### src/rtl/fifo_level_ctrl_if.sv
// Control/status bundle between a FIFO level controller and its user.
// The slave modport is the controller side; master drives requests and thresholds.
interface fifo_level_ctrl_if #(
  parameter int ADDR_W = 3,
  parameter int LVL_W  = ADDR_W + 1
);
  logic              clr;
  logic              w_en;
  logic              r_en;
  logic [LVL_W-1:0]  ae_thresh;
  logic [LVL_W-1:0]  af_thresh;
  logic              err_clr;
  logic [ADDR_W-1:0] w_addr;
  logic [ADDR_W-1:0] r_addr;
  logic              w_ack;
  logic              r_ack;
  logic [LVL_W-1:0]  count;
  logic              empty;
  logic              full;
  logic              almost_empty;
  logic              almost_full;
  logic              overflow;
  logic              underflow;

  modport master (
    output clr, w_en, r_en, ae_thresh, af_thresh, err_clr,
    input  w_addr, r_addr, w_ack, r_ack, count, empty, full,
           almost_empty, almost_full, overflow, underflow
  );

  modport slave (
    input  clr, w_en, r_en, ae_thresh, af_thresh, err_clr,
    output w_addr, r_addr, w_ack, r_ack, count, empty, full,
           almost_empty, almost_full, overflow, underflow
  );
endinterface

### src/rtl/fifo_level_ctrl.sv
// FIFO pointer/occupancy controller: comb accept, flags registered from next count (zero lag).
// Writes refused when full, reads refused when empty; refusals latch sticky errors.
module fifo_level_ctrl #(
  parameter int ADDR_W = 3,
  parameter int LVL_W  = ADDR_W + 1
) (
  input logic             clk,
  input logic             n_rst,
  fifo_level_ctrl_if.slave bus
);
  localparam int                DEPTH   = 2 ** ADDR_W;
  localparam logic [LVL_W-1:0]  DEPTH_L = LVL_W'(DEPTH);
  localparam logic [LVL_W-1:0]  ONE_L   = LVL_W'(1);
  localparam logic [ADDR_W-1:0] ONE_A   = ADDR_W'(1);

  logic [ADDR_W-1:0] r_waddr;
  logic [ADDR_W-1:0] r_raddr;
  logic [LVL_W-1:0]  r_count;
  logic              r_empty;
  logic              r_full;
  logic              r_aempty;
  logic              r_afull;
  logic              r_ovf;
  logic              r_udf;

  logic              w_wack;
  logic              w_rack;
  logic [LVL_W-1:0]  w_count_nxt;

  // Accept decisions look only at registered full/empty so there is no comb path from the count adder.
  always_comb begin
    w_wack      = bus.w_en & ~r_full  & ~bus.clr;
    w_rack      = bus.r_en & ~r_empty & ~bus.clr;
    w_count_nxt = r_count;
    if (bus.clr)
      w_count_nxt = '0;
    else if (w_wack & ~w_rack)
      w_count_nxt = r_count + ONE_L;
    else if (w_rack & ~w_wack)
      w_count_nxt = r_count - ONE_L;
  end

  always_ff @(posedge clk or negedge n_rst) begin
    if (!n_rst) begin
      r_waddr  <= '0;
      r_raddr  <= '0;
      r_count  <= '0;
      r_empty  <= 1'b1;
      r_full   <= 1'b0;
      r_aempty <= 1'b1;
      r_afull  <= 1'b0;
    end else begin
      if (bus.clr) begin
        r_waddr <= '0;
        r_raddr <= '0;
      end else begin
        if (w_wack) r_waddr <= r_waddr + ONE_A;
        if (w_rack) r_raddr <= r_raddr + ONE_A;
      end
      r_count  <= w_count_nxt;
      r_empty  <= (w_count_nxt == '0);
      r_full   <= (w_count_nxt == DEPTH_L);
      r_aempty <= (w_count_nxt <= bus.ae_thresh);
      r_afull  <= (w_count_nxt >= bus.af_thresh);
    end
  end

  // Set has priority over err_clr so an error in the clearing cycle is never lost.
  always_ff @(posedge clk or negedge n_rst) begin
    if (!n_rst) begin
      r_ovf <= 1'b0;
      r_udf <= 1'b0;
    end else begin
      r_ovf <= (bus.w_en & r_full)  | (r_ovf & ~bus.err_clr);
      r_udf <= (bus.r_en & r_empty) | (r_udf & ~bus.err_clr);
    end
  end

  assign bus.w_addr       = r_waddr;
  assign bus.r_addr       = r_raddr;
  assign bus.w_ack        = w_wack;
  assign bus.r_ack        = w_rack;
  assign bus.count        = r_count;
  assign bus.empty        = r_empty;
  assign bus.full         = r_full;
  assign bus.almost_empty = r_aempty;
  assign bus.almost_full  = r_afull;
  assign bus.overflow     = r_ovf;
  assign bus.underflow    = r_udf;
endmodule

### src/flat_wrapper.sv
// flat-port wrapper written by rule: the top's interface ports become plain ports
module fifo_level_ctrl_flat 
#(
  parameter int ADDR_W = 3,
  parameter int LVL_W  = ADDR_W + 1
)
  (clk, n_rst, bus_clr, bus_w_en, bus_r_en, bus_ae_thresh, bus_af_thresh, bus_err_clr, bus_w_addr, bus_r_addr, bus_w_ack, bus_r_ack, bus_count, bus_empty, bus_full, bus_almost_empty, bus_almost_full, bus_overflow, bus_underflow);
  fifo_level_ctrl_if #(.ADDR_W(ADDR_W), .LVL_W(LVL_W)) bus_i ();
  input logic clk;
  input logic n_rst;
  input wire logic [$bits(bus_i.clr)-1:0] bus_clr;
  input wire logic [$bits(bus_i.w_en)-1:0] bus_w_en;
  input wire logic [$bits(bus_i.r_en)-1:0] bus_r_en;
  input wire logic [$bits(bus_i.ae_thresh)-1:0] bus_ae_thresh;
  input wire logic [$bits(bus_i.af_thresh)-1:0] bus_af_thresh;
  input wire logic [$bits(bus_i.err_clr)-1:0] bus_err_clr;
  output wire logic [$bits(bus_i.w_addr)-1:0] bus_w_addr;
  output wire logic [$bits(bus_i.r_addr)-1:0] bus_r_addr;
  output wire logic [$bits(bus_i.w_ack)-1:0] bus_w_ack;
  output wire logic [$bits(bus_i.r_ack)-1:0] bus_r_ack;
  output wire logic [$bits(bus_i.count)-1:0] bus_count;
  output wire logic [$bits(bus_i.empty)-1:0] bus_empty;
  output wire logic [$bits(bus_i.full)-1:0] bus_full;
  output wire logic [$bits(bus_i.almost_empty)-1:0] bus_almost_empty;
  output wire logic [$bits(bus_i.almost_full)-1:0] bus_almost_full;
  output wire logic [$bits(bus_i.overflow)-1:0] bus_overflow;
  output wire logic [$bits(bus_i.underflow)-1:0] bus_underflow;
  assign bus_i.clr = bus_clr;
  assign bus_i.w_en = bus_w_en;
  assign bus_i.r_en = bus_r_en;
  assign bus_i.ae_thresh = bus_ae_thresh;
  assign bus_i.af_thresh = bus_af_thresh;
  assign bus_i.err_clr = bus_err_clr;
  assign bus_w_addr = bus_i.w_addr;
  assign bus_r_addr = bus_i.r_addr;
  assign bus_w_ack = bus_i.w_ack;
  assign bus_r_ack = bus_i.r_ack;
  assign bus_count = bus_i.count;
  assign bus_empty = bus_i.empty;
  assign bus_full = bus_i.full;
  assign bus_almost_empty = bus_i.almost_empty;
  assign bus_almost_full = bus_i.almost_full;
  assign bus_overflow = bus_i.overflow;
  assign bus_underflow = bus_i.underflow;
  fifo_level_ctrl #(.ADDR_W(ADDR_W), .LVL_W(LVL_W)) u_core (.clk(clk), .n_rst(n_rst), .bus(bus_i));
endmodule
### config.mk
export PLATFORM = ihp-sg13g2
export DESIGN_NAME = fifo_level_ctrl_flat
export DESIGN_NICKNAME = d
export VERILOG_FILES = /design/src/rtl/fifo_level_ctrl_if.sv /design/src/rtl/fifo_level_ctrl.sv /design/src/flat_wrapper.sv
export SDC_FILE = /design/constraint.sdc
export NUM_CORES = 1
export LEC_CHECK = 0
export ABC_AREA = 0
export BUFFER_PORTS_ARGS = -buffer_cell sg13g2_buf_2
export CAP_MARGIN = 5
export CORE_UTILIZATION = 40
export DETAILED_ROUTE_END_ITERATION = 16
export GPL_TIMING_DRIVEN = 0
export SYNTH_ARGS = -nofsm -noshare
export SYNTH_HDL_FRONTEND = slang
export SYNTH_SLANG_ARGS = --single-unit
### constraint.sdc
create_clock -name clk -period 3.15 [get_ports clk]
set_clock_uncertainty 0.05 [all_clocks]
set_input_delay 0.315 -clock clk [delete_from_list [all_inputs] [get_ports clk]]
set_output_delay 0.315 -clock clk [all_outputs]
set_load 0.005 [all_outputs]
==> Word-level counts from Yosys, hierarchy flattened <==
Cells that the tools add are included.
{ "op_classes": {"eq_ne": 1, "bitwise": 18, "n_addsub": 4, "reduce_logical": 3, "muxes": 7, "magnitude_cmp": 2} }
{ "op_table": {"columns": ["cell", "count"], "rows": [
  ["$mux W3", 4],
  ["$mux W4", 3],
  ["$and A1 B1 Y1", 10],
  ["$add A3 B1 Y3 const B", 2],
  ["$not A1 Y1", 6],
  ["$add A4 B1 Y4 const B", 1],
  ["$eq A4 B4 Y1 const B", 1],
  ["$ge A4 B4 Y1", 1],
  ["$le A4 B4 Y1", 1],
  ["$logic_not A4 Y1", 1],
  ["$reduce_bool A2 Y1", 2],
  ["$sub A4 B1 Y4 const B", 1],
  ["$or A1 B1 Y1", 2]
]} }
{ "word_totals": {"register_bits": 16, "elab_cells": 44, "in_bits": 14, "out_inout_bits": 18} }

==> Logic depth before layout (Yosys ltp) <==
Gate-level depths: netlist of run 1.
{ "logic_depth": {"ltp_word": 9, "mapped_depth": 8, "ltp_nobuf": 8} }

==> Worst setup path after synthesis of run 1 <==
OpenSTA, ideal clock, no wires.
{ "synth_timing": {"kind": "input port to flip-flop", "from": "input port bus_r_en", "to": "register u_core.r_aempty (netlist: u_core.bus.almost_empty)", "setup_slack_ns": 1.870, "cell_stages": 8, "arrival_ns": 1.110, "path_buffers": 1, "required_time_ns": 2.980, "cell_sequence": "and2_1 > buf_8 > o21ai_1 > nand4_1 > a221oi_1 > o21ai_1 > nor2_1 > o21ai_1"} }
{ "synth_between": {"elab_chain_len": 7, "elab_cells_between_ends": 9, "classes_between": "order compare: 1; mux: 3; bitwise: 5"} }
{ "synth_rtl": {"columns": ["item", "line", "source"], "rows": [
  ["start: declaration", "flat_wrapper.sv:13", "input wire logic [$bits(bus_i.r_en)-1:0] bus_r_en;"],
  ["$and A1 B1 Y1 (*) (2 in series)", "fifo_level_ctrl.sv:33", "w_rack = bus.r_en & ~r_empty & ~bus.clr;"],
  ["$and A1 B1 Y1 or $not A1 Y1 (tied branches)", "fifo_level_ctrl.sv:39, fifo_level_ctrl.sv:37", null],
  ["$mux W4 or $and A1 B1 Y1 (tied branches)", "fifo_level_ctrl.sv:39, fifo_level_ctrl.sv:37", null],
  ["$mux W4 (*)", "fifo_level_ctrl.sv:37", "else if (w_wack & ~w_rack)"],
  ["$mux W4 (*)", "fifo_level_ctrl.sv:35", "if (bus.clr)"],
  ["$le A4 B4 Y1 (*)", "fifo_level_ctrl.sv:63", "r_aempty <= (w_count_nxt <= bus.ae_thresh);"],
  ["end signal: assignment", "fifo_level_ctrl.sv:63", null],
  ["end: declaration", "fifo_level_ctrl.sv:21", "logic r_aempty;"]
]} }
Mark *: on every way between the ends. The rest lies on a longest branch, timed or not.
A chain may end at the register's enable or synchronous reset.

==> Final worst setup path of run 1 <==
{ "layout_timing": {"from": "register u_core.r_empty (netlist: u_core.bus.empty)", "to": "register u_core.r_aempty (netlist: u_core.bus.almost_empty)"} }
{ "layout_between": {"elab_chain_len": 8, "elab_cells_between_ends": 10, "classes_between": "order compare: 1; mux: 3; bitwise: 6"} }
{ "layout_rtl": {"columns": ["item", "line", "source"], "rows": [
  ["start: declaration", "fifo_level_ctrl.sv:19", "logic r_empty;"],
  ["start signal: assignment", "fifo_level_ctrl.sv:61", "r_empty <= (w_count_nxt == '0);"],
  ["$not A1 Y1 (*)", "fifo_level_ctrl.sv:33", null],
  ["$and A1 B1 Y1 (*) (2 in series)", "fifo_level_ctrl.sv:33", null],
  ["$and A1 B1 Y1 or $not A1 Y1 (tied branches)", "fifo_level_ctrl.sv:39, fifo_level_ctrl.sv:37", null],
  ["$mux W4 or $and A1 B1 Y1 (tied branches)", "fifo_level_ctrl.sv:39, fifo_level_ctrl.sv:37", null],
  ["$mux W4 (*)", "fifo_level_ctrl.sv:37", null],
  ["$mux W4 (*)", "fifo_level_ctrl.sv:35", null],
  ["$le A4 B4 Y1 (*)", "fifo_level_ctrl.sv:63", null]
]} }
Marks and branches as above.

==> out/qor.csv, run 1 <==
stage;metric;value;unit
route;DR vias/cell;6.21;
clock_tree;worst skew pair latency;0.18;ns
clock_tree;CTS Buf Count;5;
timing;RSZ-0062 raised after global routing;no;
timing;endpoints failing hold;0;
timing;pins over their fanout limit;0;
timing;worst rel slew slack;91.2;%
setup_path;critical path capture point type;flop;
clock_tree;cts hold-fix bufs;0;
pwr;Leak;160;nW
clock_tree;Root Buffer;buf_4;
timing;Final Cycle Share;50.9;%
final_layout;most frequent cells in the layout;buf_2, nor2_1, dfrbpq_1;
timing;worst hold margin;0.227;ns
clock_tree;CTS max path bufs;2;
setup_path;R2R setup slack;1.55;ns
floorplan;Die X;105;um
timing;Tmin final;1.60;ns
global_routing;pin count of the biggest net entering global routing;9;
route;DR WL/cell;24.3;um
logic_synthesis;Avg Cell Area, Syn;14.9;um2
setup_path;Crit Path Class;reg -> reg;
global_routing;vias in the first global route;1105;
pwr;Power, Total;658;uW
floorplan;# IOs;32;
global_routing;GRT Residual Overflow;0;
final_layout;Layout Cells excl Fill;177;
placement;DP HPWL;3510;um
setup_path;CP startpoint kind;flop;
final_layout;most common cell after layout, fill and taps aside;buf_2;
final_layout;nets;193;
logic_synthesis;warnings from Yosys;1;
floorplan;Die ar.;11100;um2
floorplan;initial core utilization;41.6;%
setup_path;crit path DAT;1.62;ns
timing;TNS Setup;0;ns
setup_path;worst flop-to-flop path startpoint;u_core.bus.empty$_DFF_PN1_;
final_layout;Layout area overhead;20.6;%
route;vias;1100;
placement;setup slack at placement;1.36;ns
global_routing;Total GRT Usage;5.55;%
clock_tree;clock-pin slew on the worst setup and hold paths;0.04;ns
global_routing;global-route wire length before repair;6820;um
final_layout;share of cells above drive strength 1;26.0;%
route;Routed WL;4310;um
floorplan;Tapcell Cnt;0;
floorplan;core outline area;4770;um2
pwr;worst vdd ir;1180;uV
logic_synthesis;net count after synthesis;147;
route;DRC Markers;0;
clock_tree;# Post-CTS Setup Buffers;0;
outcome;status;completed;
timing;Fmax;624;MHz
clock_tree;Num Clock Sinks;16;
logic_synthesis;Netlist Area Pre-Place;1980;um2
timing;worst setup margin;1.55;ns
logic_synthesis;Mapped Cells;133;
timing;Pins Over Slew Limit;0;
route;initial drt markers;60;
clock_tree;TritonCTS clock tree;built;
timing;Setup-failing EPs final;0;
global_routing;antenna violations before repair;0;
pwr;power density cells;275;nW/um2
logic_synthesis;sequential area share after synthesis;39.5;%
placement;PortBufs;29;
placement;RePlAce Congestion;0.474;
worst_hold_path;hold crit path type;in -> reg;
floorplan;Die Y;105;um
route;Routed Antenna Nets;0;
clock_tree;htree depth;2;
route;Initial DRT Pass Iterations;4;
logic_synthesis;Yosys cell types;30;
setup_path;Reg-to-Reg End;u_core.bus.almost_empty$_DFF_PN1_;
placement;Post-Place Cells;172;
final_layout;Antenna Cells;0;
setup_path;CP Capture Point;u_core.bus.almost_empty$_DFF_PN1_;
job;Max-Cap Viols;0;
logic_synthesis;synthesized flop and latch total;16;
setup_path;Req. time, crit path;3.16;ns
floorplan;Std-Cell Rows;18;
setup_path;R2R depth;9;
timing;worst-margin pin slew;0.220;ns
final_layout;FILL cells;289;
clock_tree;post-CTS sizing;0;
setup_path;crit path from;u_core.bus.empty$_DFF_PN1_;
setup_path;Crit Path Max Fanout;8;
-- layer usage --
layer	track usage [%]	up-vias	part of all wire [%]	routed length, um
Metal1	-	558	-	-
Metal2	14.0	524	51	2190
Metal3	8.85	18	48	2080
Metal4	0	0	0.97	42
Metal5	0	-	0	0
-- cells by family after synthesis --
| family | share of synthesized area (%) |
|---|---|
| buffers and inverters | 9.79 |
| and+or+nand+nor | 32.1 |
| muxes | 1.92 |
| DFF | 39.5 |
| AOI/OAI and AO/OA | 10.1 |
| xor gates and xnor gates | 6.59 |
-- worst min-delay path by stage --
| stage | start | end | slack (ns) | cells after the start |
|---|---|---|---|---|
| after floorplan | u_core.bus.overflow$_DFF_PN0_ | u_core.bus.overflow$_DFF_PN0_ | 0.24 | 2 |
| after global placement | u_core.bus.overflow$_DFF_PN0_ | u_core.bus.overflow$_DFF_PN0_ | 0.24 | 2 |
| after detailed placement | u_core.bus.underflow$_DFF_PN0_ | u_core.bus.underflow$_DFF_PN0_ | 0.26 | 1 |
| after CTS | bus_ae_thresh[3] | u_core.bus.almost_empty$_DFF_PN1_ | 0.23 | 2 |
| after global routing | bus_ae_thresh[3] | u_core.bus.almost_empty$_DFF_PN1_ | 0.23 | 2 |
| final | bus_ae_thresh[3] | u_core.bus.almost_empty$_DFF_PN1_ | 0.23 | 2 |
-- flip-flops by register name, indices dropped and copies added (netlist names) --
name and cells:
u_core.bus.count 4, u_core.bus.overflow 1, u_core.bus.empty 1, u_core.bus.w_addr 3, u_core.bus.underflow 1, u_core.bus.almost_full 1, u_core.bus.r_addr 3, u_core.bus.full 1
u_core.bus.almost_empty 1
-- power by group --
group	switching (mW)	internal, mW
logic	0.108	0.107
clock network	0.0438	0.0580
registers	0.0195	0.322
total	0.171	0.487
-- cell usage after synthesis --
cell type | n | share of area [%]
and3_1 | 3 | 1.9
buf_8 | 3 | 3.6
a221oi_1 | 1 | 0.73
dfrbpq_1 | 16 | 40
buf_2 | 2 | 0.92
nor4_1 | 3 | 1.6
nand3b_1 | 3 | 1.9
mux2_2 | 1 | 1.0
o21ai_1 | 9 | 4.1
nand3_1 | 5 | 2.3
a21o_1 | 3 | 1.9
nand2b_1 | 3 | 1.4
nand2_1 | 5 | 1.8
xor2_1 | 4 | 2.9
nor3_1 | 5 | 2.3
nor2_1 | 16 | 5.9
nand2_2 | 1 | 0.55
or2_1 | 3 | 1.4
or3_2 | 1 | 0.73
inv_1 | 10 | 2.7
a22oi_1 | 6 | 3.3
nand4_1 | 7 | 3.8
buf_1 | 1 | 0.37
mux2_1 | 1 | 0.92
nand2b_2 | 1 | 0.73
buf_4 | 3 | 2.2
xnor2_1 | 5 | 3.7
and4_1 | 1 | 0.73
and2_1 | 3 | 1.4
nor2b_1 | 8 | 3.7
-- per-stage QoR --
step | util (%) | instance area (um2)
after CTS | 50.2 | 2390
final | 50.2 | 2390
after global routing | 50.2 | 2390
after global placement | 47.1 | 2250
after floorplan | - | 1980
after detailed placement | 48.6 | 2320
-- final cells by class --
cell class / count / area [um2] / share of cell area (%)
multi-input combinational: 98 / 1010 / 42.0
sequential: 16 / 784 / 32.8
timing repair buffer: 39 / 336 / 14.0
buffer: 9 / 140 / 5.84
clock buffer: 5 / 72.6 / 3.03
inverter: 10 / 54.4 / 2.28
-- critical path, stage by stage, from the launching register on --
cell      delay (ns)
dfrbpq_1        0.25
nand2_2         0.13
buf_8           0.10
buf_1           0.14
o21ai_1         0.12
nand4_1         0.23
a221oi_1        0.21
o21ai_1         0.12
nor2_1          0.08
o21ai_1         0.06
(Power assumes the default switching activity.)
==> run 2: changes to the inputs <==
==> constraint.sdc (replaced) <==
create_clock -name clk -period 1.51 [get_ports clk]
set_clock_uncertainty 0.05 [all_clocks]
set_input_delay 0.151 -clock clk [delete_from_list [all_inputs] [get_ports clk]]
set_output_delay 0.151 -clock clk [all_outputs]
set_load 0.005 [all_outputs]
==> run 2 against run 1 <==
Register-to-register slack lost 1.4 ns. Wire length grew 5.3%. Global-route usage grew 0.18 points. Cell count grew 5.6%. Worst setup slack lost 1.4 ns. Fmax grew 14%. Flip-flop and latch count is the same. Critical path type unchanged. Critical endpoint is now u_core.bus.count[1]$_DFF_PN0_. Largest cell class unchanged.
==> out/qor.csv, run 2 (same netlist as run 1, synthesis figures left out) <==
stage;metric;value;unit;change
setup_path;CP Capture Point;u_core.bus.count[1]$_DFF_PN0_;;
route;DR vias/cell;6.03;;-2.9%
route;DRC Markers;0;;unchanged
setup_path;instance count on the critical path;12;;+3
global_routing;GRT Residual Overflow;0;;unchanged
outcome;status;completed;;
timing;endpoints failing hold;0;;unchanged
setup_path;crit-path max cell delay;0.20;ns;-0.05 ns
setup_path;crit path from;u_core.bus.count[1]$_DFF_PN0_;;
setup_path;worst flop-to-flop path startpoint;u_core.bus.count[1]$_DFF_PN0_;;
route;DR WL Metal4;87;um;+110%
timing;worst rel slew slack;91.3;%;about the same
clock_tree;CTS max path bufs;2;;unchanged
placement;RePlAce Congestion;0.474;;unchanged
timing;worst hold margin;0.0630;ns;-0.164 ns
clock_tree;Num Clock Sinks;16;;unchanged
pwr;power density cells;575;nW/um2;+110%
global_routing;global-route wire length before repair;7030;um;+3.2%
timing;Tmin final;1.40;ns;-0.200 ns
floorplan;Die Y;105;um;unchanged
final_layout;Layout area overhead;27.2;%;
timing;worst-margin pin slew;0.219;ns;-0.000922 ns
global_routing;Total GRT Usage;5.73;%;+0.18 points
setup_path;Buf+Inv Stages, Crit Path;8;;+6
timing;pins over their fanout limit;0;;unchanged
floorplan;Tapcell Cnt;0;;unchanged
floorplan;Die X;105;um;unchanged
route;Routed WL;4540;um;+5.3%
setup_path;Top delay family on crit path;buffers and inverters;;
worst_hold_path;hold crit path type;in -> reg;;
route;Metal3 wire len;2090;um;+0.34%
setup_path;Slowest-stage cell, CP;dfrbpq_1;;
final_layout;most common cell after layout, fill and taps aside;buf_2;;
timing;TNS Setup;0;ns;unchanged
pwr;Leak;153;nW;-4.1%
timing;Setup-failing EPs final;0;;unchanged
placement;DP HPWL;3510;um;unchanged
setup_path;CP startpoint kind;flop;;
route;Routed Antenna Nets;0;;unchanged
placement;setup slack at placement;-0.119;ns;-1.48 ns
clock_tree;htree depth;2;;unchanged
final_layout;max reg flops;4;;unchanged
placement;PortBufs;29;;unchanged
setup_path;Req. time, crit path;1.51;ns;-1.65 ns
clock_tree;TritonCTS clock tree;built;;
pwr;worst vdd ir;5000;uV;+320%
final_layout;share of cells above drive strength 1;31.6;%;+5.6 points
clock_tree;CTS Buf Count;5;;unchanged
timing;Pins Over Slew Limit;0;;unchanged
setup_path;R2R setup slack;0.11;ns;-1.44 ns
timing;Final Cycle Share;92.9;%;+42 points
floorplan;Std-Cell Rows;18;;unchanged
setup_path;Crit Path Max Fanout;8;;unchanged
setup_path;crit path DAT;1.40;ns;-0.22 ns
timing;worst setup margin;0.107;ns;-1.44 ns
timing;Fmax;713;MHz;+14%
floorplan;initial core utilization;41.6;%;unchanged
timing;RSZ-0062 raised after global routing;yes;;
setup_path;Crit path top cell by count;buf_1;;
route;initial drt markers;77;;+28%
clock_tree;clock-pin slew on the worst setup and hold paths;0.04;ns;about the same
setup_path;Crit Path Class;reg -> reg;;
global_routing;antenna violations before repair;0;;unchanged
clock_tree;cts hold-fix bufs;0;;unchanged
final_layout;nets;203;;+5.2%
setup_path;critical path capture point type;flop;;
floorplan;core outline area;4770;um2;unchanged
clock_tree;Root Buffer;buf_4;;
route;Metal2 WL;2360;um;+8.1%
floorplan;# IOs;32;;unchanged
clock_tree;worst skew pair latency;0.18;ns;about the same
final_layout;Antenna Cells;0;;unchanged
setup_path;R2R depth;12;;+3
job;Max-Cap Viols;0;;unchanged
setup_path;Reg-to-Reg End;u_core.bus.count[1]$_DFF_PN0_;;
global_routing;pin count of the biggest net entering global routing;9;;unchanged
floorplan;Die ar.;11100;um2;unchanged
global_routing;vias in the first global route;1126;;+1.9%
route;Initial DRT Pass Iterations;4;;unchanged
route;vias;1128;;+2.5%
route;DR WL/cell;24.3;um;-0.32%
setup_path;CP cell instances;buf_2 -> buf_2 -> nor2b_1 -> o21ai_1 -> nand4_1 -> buf_2 -> buf_1 -> buf_1 -> buf_1 -> buf_1 -> buf_1 -> nor2b_1;;
final_layout;most frequent cells in the layout;buf_2, nor2_1, buf_1, dfrbpq_1, buf_4;;
## run 2: metrics by stage
step                      area, um2  utilization, %  power (mW)  cells
after floorplan                1980               -        1.00    133
after global placement         2250            47.1        1.13    162
after detailed placement       2320            48.6        1.16    172
after CTS                      2430            51.0        1.40    182
after global routing           2520            52.9        1.53    187
final                          2520            52.9        1.45    187
## run 2: layout make-up
class,count,area (um2)
plain buffers,9,140
clock buffers,5,72.6
fillers,288,2250
inverters,10,54.4
multi-input cells,98,1020
flip-flops and latches,16,787
repair buffers,49,448
## run 2: repair_timing
item                       in CTS  in global routing
setup buffers                   5                  5
setup endpoints to repair       2                  4
gates resized for setup         3                 14
pin swaps                       2                  6
## run 2: worst min-delay path by stage
stage	slack, ns	startpoint	cells after the start	endpoint
4_1_cts	0.06	bus_ae_thresh[3]	2	u_core.bus.almost_empty$_DFF_PN1_
3_5_place_dp	0.25	bus_ae_thresh[3]	2	u_core.bus.almost_empty$_DFF_PN1_
6_report	0.06	bus_ae_thresh[3]	2	u_core.bus.almost_empty$_DFF_PN1_
2_1_floorplan	0.18	bus_af_thresh[3]	1	u_core.bus.almost_full$_DFF_PN0_
5_1_grt	0.06	bus_ae_thresh[3]	2	u_core.bus.almost_empty$_DFF_PN1_
3_3_place_gp	0.24	u_core.bus.overflow$_DFF_PN0_	2	u_core.bus.overflow$_DFF_PN0_
## run 2: power by group
part           total (mW)  switching (mW)  internal (mW)
sequential          0.713          0.0394          0.673
clock               0.212          0.0911          0.121
combinational       0.526           0.250          0.276
total                1.45           0.380           1.07
## run 2: metal layers
layer / track usage (%) / vias up / part of all wire (%)
Metal2: 14.6 / 531 / 52
Metal1: - / 575 / -
Metal5: 0 / - / 0
Metal3: 9.01 / 22 / 46
Metal4: 0 / 0 / 1.9
==> run 3: changes to the inputs <==
--- a/config.mk
+++ b/config.mk
@@ -5,12 +5,13 @@
 export SDC_FILE = /design/constraint.sdc
 export NUM_CORES = 1
 export LEC_CHECK = 0
-export ABC_AREA = 0
+export ABC_AREA = 1
 export BUFFER_PORTS_ARGS = -buffer_cell sg13g2_buf_2
 export CAP_MARGIN = 5
 export CORE_UTILIZATION = 40
 export DETAILED_ROUTE_END_ITERATION = 16
 export GPL_TIMING_DRIVEN = 0
+export PLACE_DENSITY = 0.65
 export SYNTH_ARGS = -nofsm -noshare
 export SYNTH_HDL_FRONTEND = slang
 export SYNTH_SLANG_ARGS = --single-unit
==> run 3 against run 2 <==
Synthesized cell count is 17% lower. Flip-flop and latch count stayed put. Critical endpoint is now u_core.bus.almost_full$_DFF_PN0_. Non-clock buffer count fell by 22. Critical path depth is 1 lower. Sequential share of layout area increased by 8.9 points. Sequential power down 9.4%. Critical path type unchanged.
==> out/qor.csv, run 3 <==
stage;metric;value;unit;change
logic_synthesis;most frequent cell after synthesis;nand2_1;;
clock_tree;CTS max path bufs;2;;unchanged
clock_tree;worst skew pair latency;0.19;ns;about the same
timing;Tmin final;1.31;ns;-0.0970 ns
job;Max-Cap Viols;0;;unchanged
global_routing;vias in the first global route;813;;-28%
timing;worst-margin pin slew;0.223;ns;+0.00414 ns
floorplan;Die X;97.9;um;-7.1%
outcome;status;completed;;
timing;pins over their fanout limit;0;;unchanged
setup_path;Req. time, crit path;1.53;ns;+0.02 ns
logic_synthesis;post-synthesis compound-gate area fraction;8.71;%;-1.3 points
setup_path;CP startpoint kind;flop;;
pwr;power density cells;485;nW/um2;-16%
setup_path;R2R setup slack;0.20;ns;+0.10 ns
setup_path;critical path capture point type;flop;;
route;Initial DRT Pass Iterations;4;;unchanged
final_layout;most frequent cells in the layout;buf_2, nand2_1, inv_1;;
placement;setup slack at placement;0.136;ns;+0.255 ns
timing;Fmax;766;MHz;+7.4%
timing;Pins Over Slew Limit;0;;unchanged
clock_tree;cts hold-fix bufs;0;;unchanged
setup_path;worst flop-to-flop path startpoint;u_core.bus.full$_DFF_PN0_;;
pwr;Int Power;760;uW;-29%
timing;Setup-failing EPs final;0;;unchanged
logic_synthesis;Synth area leaders;dfrbpq_1, nand2_1, inv_1;;
logic_synthesis;Mapped Cells;110;;-17%
logic_synthesis;net count after synthesis;124;;-16%
floorplan;Std-Cell Rows;16;;-2
setup_path;Crit Path Max Fanout;8;;unchanged
route;initial drt markers;38;;-51%
logic_synthesis;warnings from Yosys;1;;unchanged
pwr;Sw Pwr;188;uW;-51%
global_routing;antenna violations before repair;0;;unchanged
setup_path;Reg-to-Reg End;u_core.bus.almost_full$_DFF_PN0_;;
placement;Post-Place Cells;144;;-16%
final_layout;Layout area overhead;23.5;%;
route;DR WL/cell;20.2;um;-17%
pwr;switching share of total power;19.8;%;-6.4 points
clock_tree;Num Clock Sinks;16;;unchanged
global_routing;pin count of the biggest net entering global routing;9;;unchanged
global_routing;global-route wire length before repair;4950;um;-30%
logic_synthesis;share of Yosys cell area claimed by the top area cell type;49.5;%;+10 points
setup_path;R2R depth;11;;-1
timing;endpoints failing hold;0;;unchanged
floorplan;Die Y;97.9;um;-7.1%
timing;Final Cycle Share;86.5;%;-6.4 points
logic_synthesis;synthesized flop and latch total;16;;unchanged
logic_synthesis;XOR/XNOR share of the synthesized area;1.83;%;-4.8 points
final_layout;max reg flops;4;;unchanged
logic_synthesis;simple logic cell fraction of the synthesized area;32.0;%;-0.12 points
clock_tree;htree depth;2;;unchanged
setup_path;crit path DAT;1.33;ns;-0.07 ns
floorplan;initial core utilization;41.9;%;+0.33 points
route;vias;762;;-32%
route;Routed Antenna Nets;0;;unchanged
global_routing;GRT Residual Overflow;0;;unchanged
floorplan;Die ar.;9580;um2;-14%
worst_hold_path;hold crit path type;in -> reg;;
pwr;Clock power frac;16.9;%;+2.3 points
clock_tree;TritonCTS clock tree;built;;
setup_path;Crit Path Class;reg -> reg;;
placement;RePlAce Congestion;0.533;;+12%
global_routing;Total GRT Usage;4.93;%;-0.80 points
route;Routed WL;3040;um;-33%
final_layout;final core utilization;51.8;%;-1.1 points
logic_synthesis;Yosys cell types;20;;-33%
placement;PortBufs;31;;+6.9%
final_layout;Layout Cells excl Fill;151;;-19%
logic_synthesis;sequential area share after synthesis;49.5;%;+10 points
pwr;Leak;119;nW;-22%
final_layout;Antenna Cells;0;;unchanged
timing;worst rel slew slack;91.1;%;-0.16 points
logic_synthesis;Avg Cell Area, Syn;14.4;um2;-3.5%
floorplan;core outline area;3770;um2;-21%
logic_synthesis;Netlist Area Pre-Place;1580;um2;-20%
route;Metal2 WL;1720;um;-27%
logic_synthesis;Synth area leader;dfrbpq_1;;
pwr;Seq pwr share;68.1;%;+19 points
floorplan;Tapcell Cnt;0;;unchanged
timing;RSZ-0062 raised after global routing;no;;
pwr;worst vdd ir;1760;uV;-65%
logic_synthesis;largest family of logic cells by synthesized area;simple AND/OR/NAND/NOR gates;;
route;DR WL Metal4;25;um;-71%
timing;TNS Setup;0;ns;unchanged
clock_tree;Root Buffer;buf_2;;
timing;worst setup margin;0.204;ns;+0.0970 ns
route;Metal3 wire len;1300;um;-38%
pwr;Power, Total;948;uW;-35%
worst_hold_path;hold-critical path depth;2;;unchanged
final_layout;nets;167;;-18%
floorplan;# IOs;32;;unchanged
clock_tree;CTS Buf Count;5;;unchanged
final_layout;share of cells above drive strength 1;33.8;%;+2.2 points
placement;DP HPWL;2510;um;-29%
pwr;Comb pwr share;15.0;%;-21 points
clock_tree;clock-pin slew on the worst setup and hold paths;0.05;ns;about the same
final_layout;most common cell after layout, fill and taps aside;buf_2;;
worst_hold_path;WHS Endpoint;u_core.bus.overflow$_DFF_PN0_;;
logic_synthesis;Main synth FF type;dfrbpq_1;;
logic_synthesis;mux cell area share after synthesis;0;%;-1.9 points
route;DR vias/cell;5.05;;-16%
route;DRC Markers;0;;unchanged
worst_hold_path;min-delay src;bus_err_clr;;
logic_synthesis;Synth top cells by count;nand2_1, inv_1, dfrbpq_1;;
[run 3: cell count changes in the layout (fill, tap and decap cells not counted), sizes merged, moves of 4 or more]
cell   previous run  this run
nand2             6        25
xor2              4         0
a22oi             6         1
nor2b             8         1
nand3             5        10
buf              63        41
a21oi             0         6
nor2             16         8
inv              10        20
nand4             7         2
[run 3: kinds of logic after synthesis]
logic type | count (synthesis)
buf+inv | 20
compound gates | 15
simple gates | 57
flops | 16
xor+xnor | 2
[run 3: area by class of cell]
type / instances / area [um2]
fillers: 240 / 1820
flip-flops and latches: 16 / 784
multi-input cells: 74 / 673
repair buffers: 36 / 327
inverters: 20 / 125
clock buffers: 5 / 45.4
[run 3: power groups by stage]
stage	sequential (mW)	clock [mW]	combinational [mW]
2_1_floorplan	0.654	0	0.0722
3_3_place_gp	0.654	0	0.138
3_5_place_dp	0.654	0	0.144
4_1_cts	0.646	0.166	0.145
5_1_grt	0.650	0.181	0.164
6_report	0.646	0.160	0.143
[run 3: repair_timing]
action | in CTS | in global routing
setup endpoints to repair | 0 | 3
gates resized for setup | 0 | 1
setup buffers | 0 | 2
[run 3: metrics by stage]
| step | area [um2] | hold slack, ns |
|---|---|---|
| finish | 1950 | 0.0604 |
| CTS | 1930 | 0.0576 |
| global placement | 1860 | 0.224 |
| detailed placement | 1890 | 0.239 |
| global route | 1950 | 0.0500 |
| floorplan | 1580 | 0.172 |
[run 3: worst max-delay path, stage by stage, from the launching register on]
cell and delay, ns:
dfrbpq_1 0.20, inv_2 0.04, nand2_2 0.05, buf_2 0.12, nor2_2 0.11, nand2_1 0.09
nand3_1 0.05, nand3_1 0.19, a22oi_1 0.11, nand2b_1 0.09, nand2_1 0.05, nand2_1 0.03
[run 3: metal layers]
layer / track usage [%] / part of all wire, %
Metal5: 0 / 0
Metal4: 0 / 0.82
Metal3: 7.66 / 43
Metal2: 12.7 / 57
[run 3: how the worst max path moves through the flow]
stage	from	to	slack (ns)	cells after the start
after detailed placement	bus_w_en	u_core.bus.almost_full$_DFF_PN0_	0.14	11
final	u_core.bus.full$_DFF_PN0_	u_core.bus.almost_full$_DFF_PN0_	0.20	11
after CTS	u_core.bus.full$_DFF_PN0_	u_core.bus.almost_full$_DFF_PN0_	0.11	11
after global routing	u_core.bus.full$_DFF_PN0_	u_core.bus.almost_full$_DFF_PN0_	0.03	11
after global placement	bus_clr	u_core.bus.almost_full$_DFF_PN0_	0.15	11
after floorplan	u_core.bus.full$_DFF_PN0_	u_core.bus.almost_full$_DFF_PN0_	0.37	11
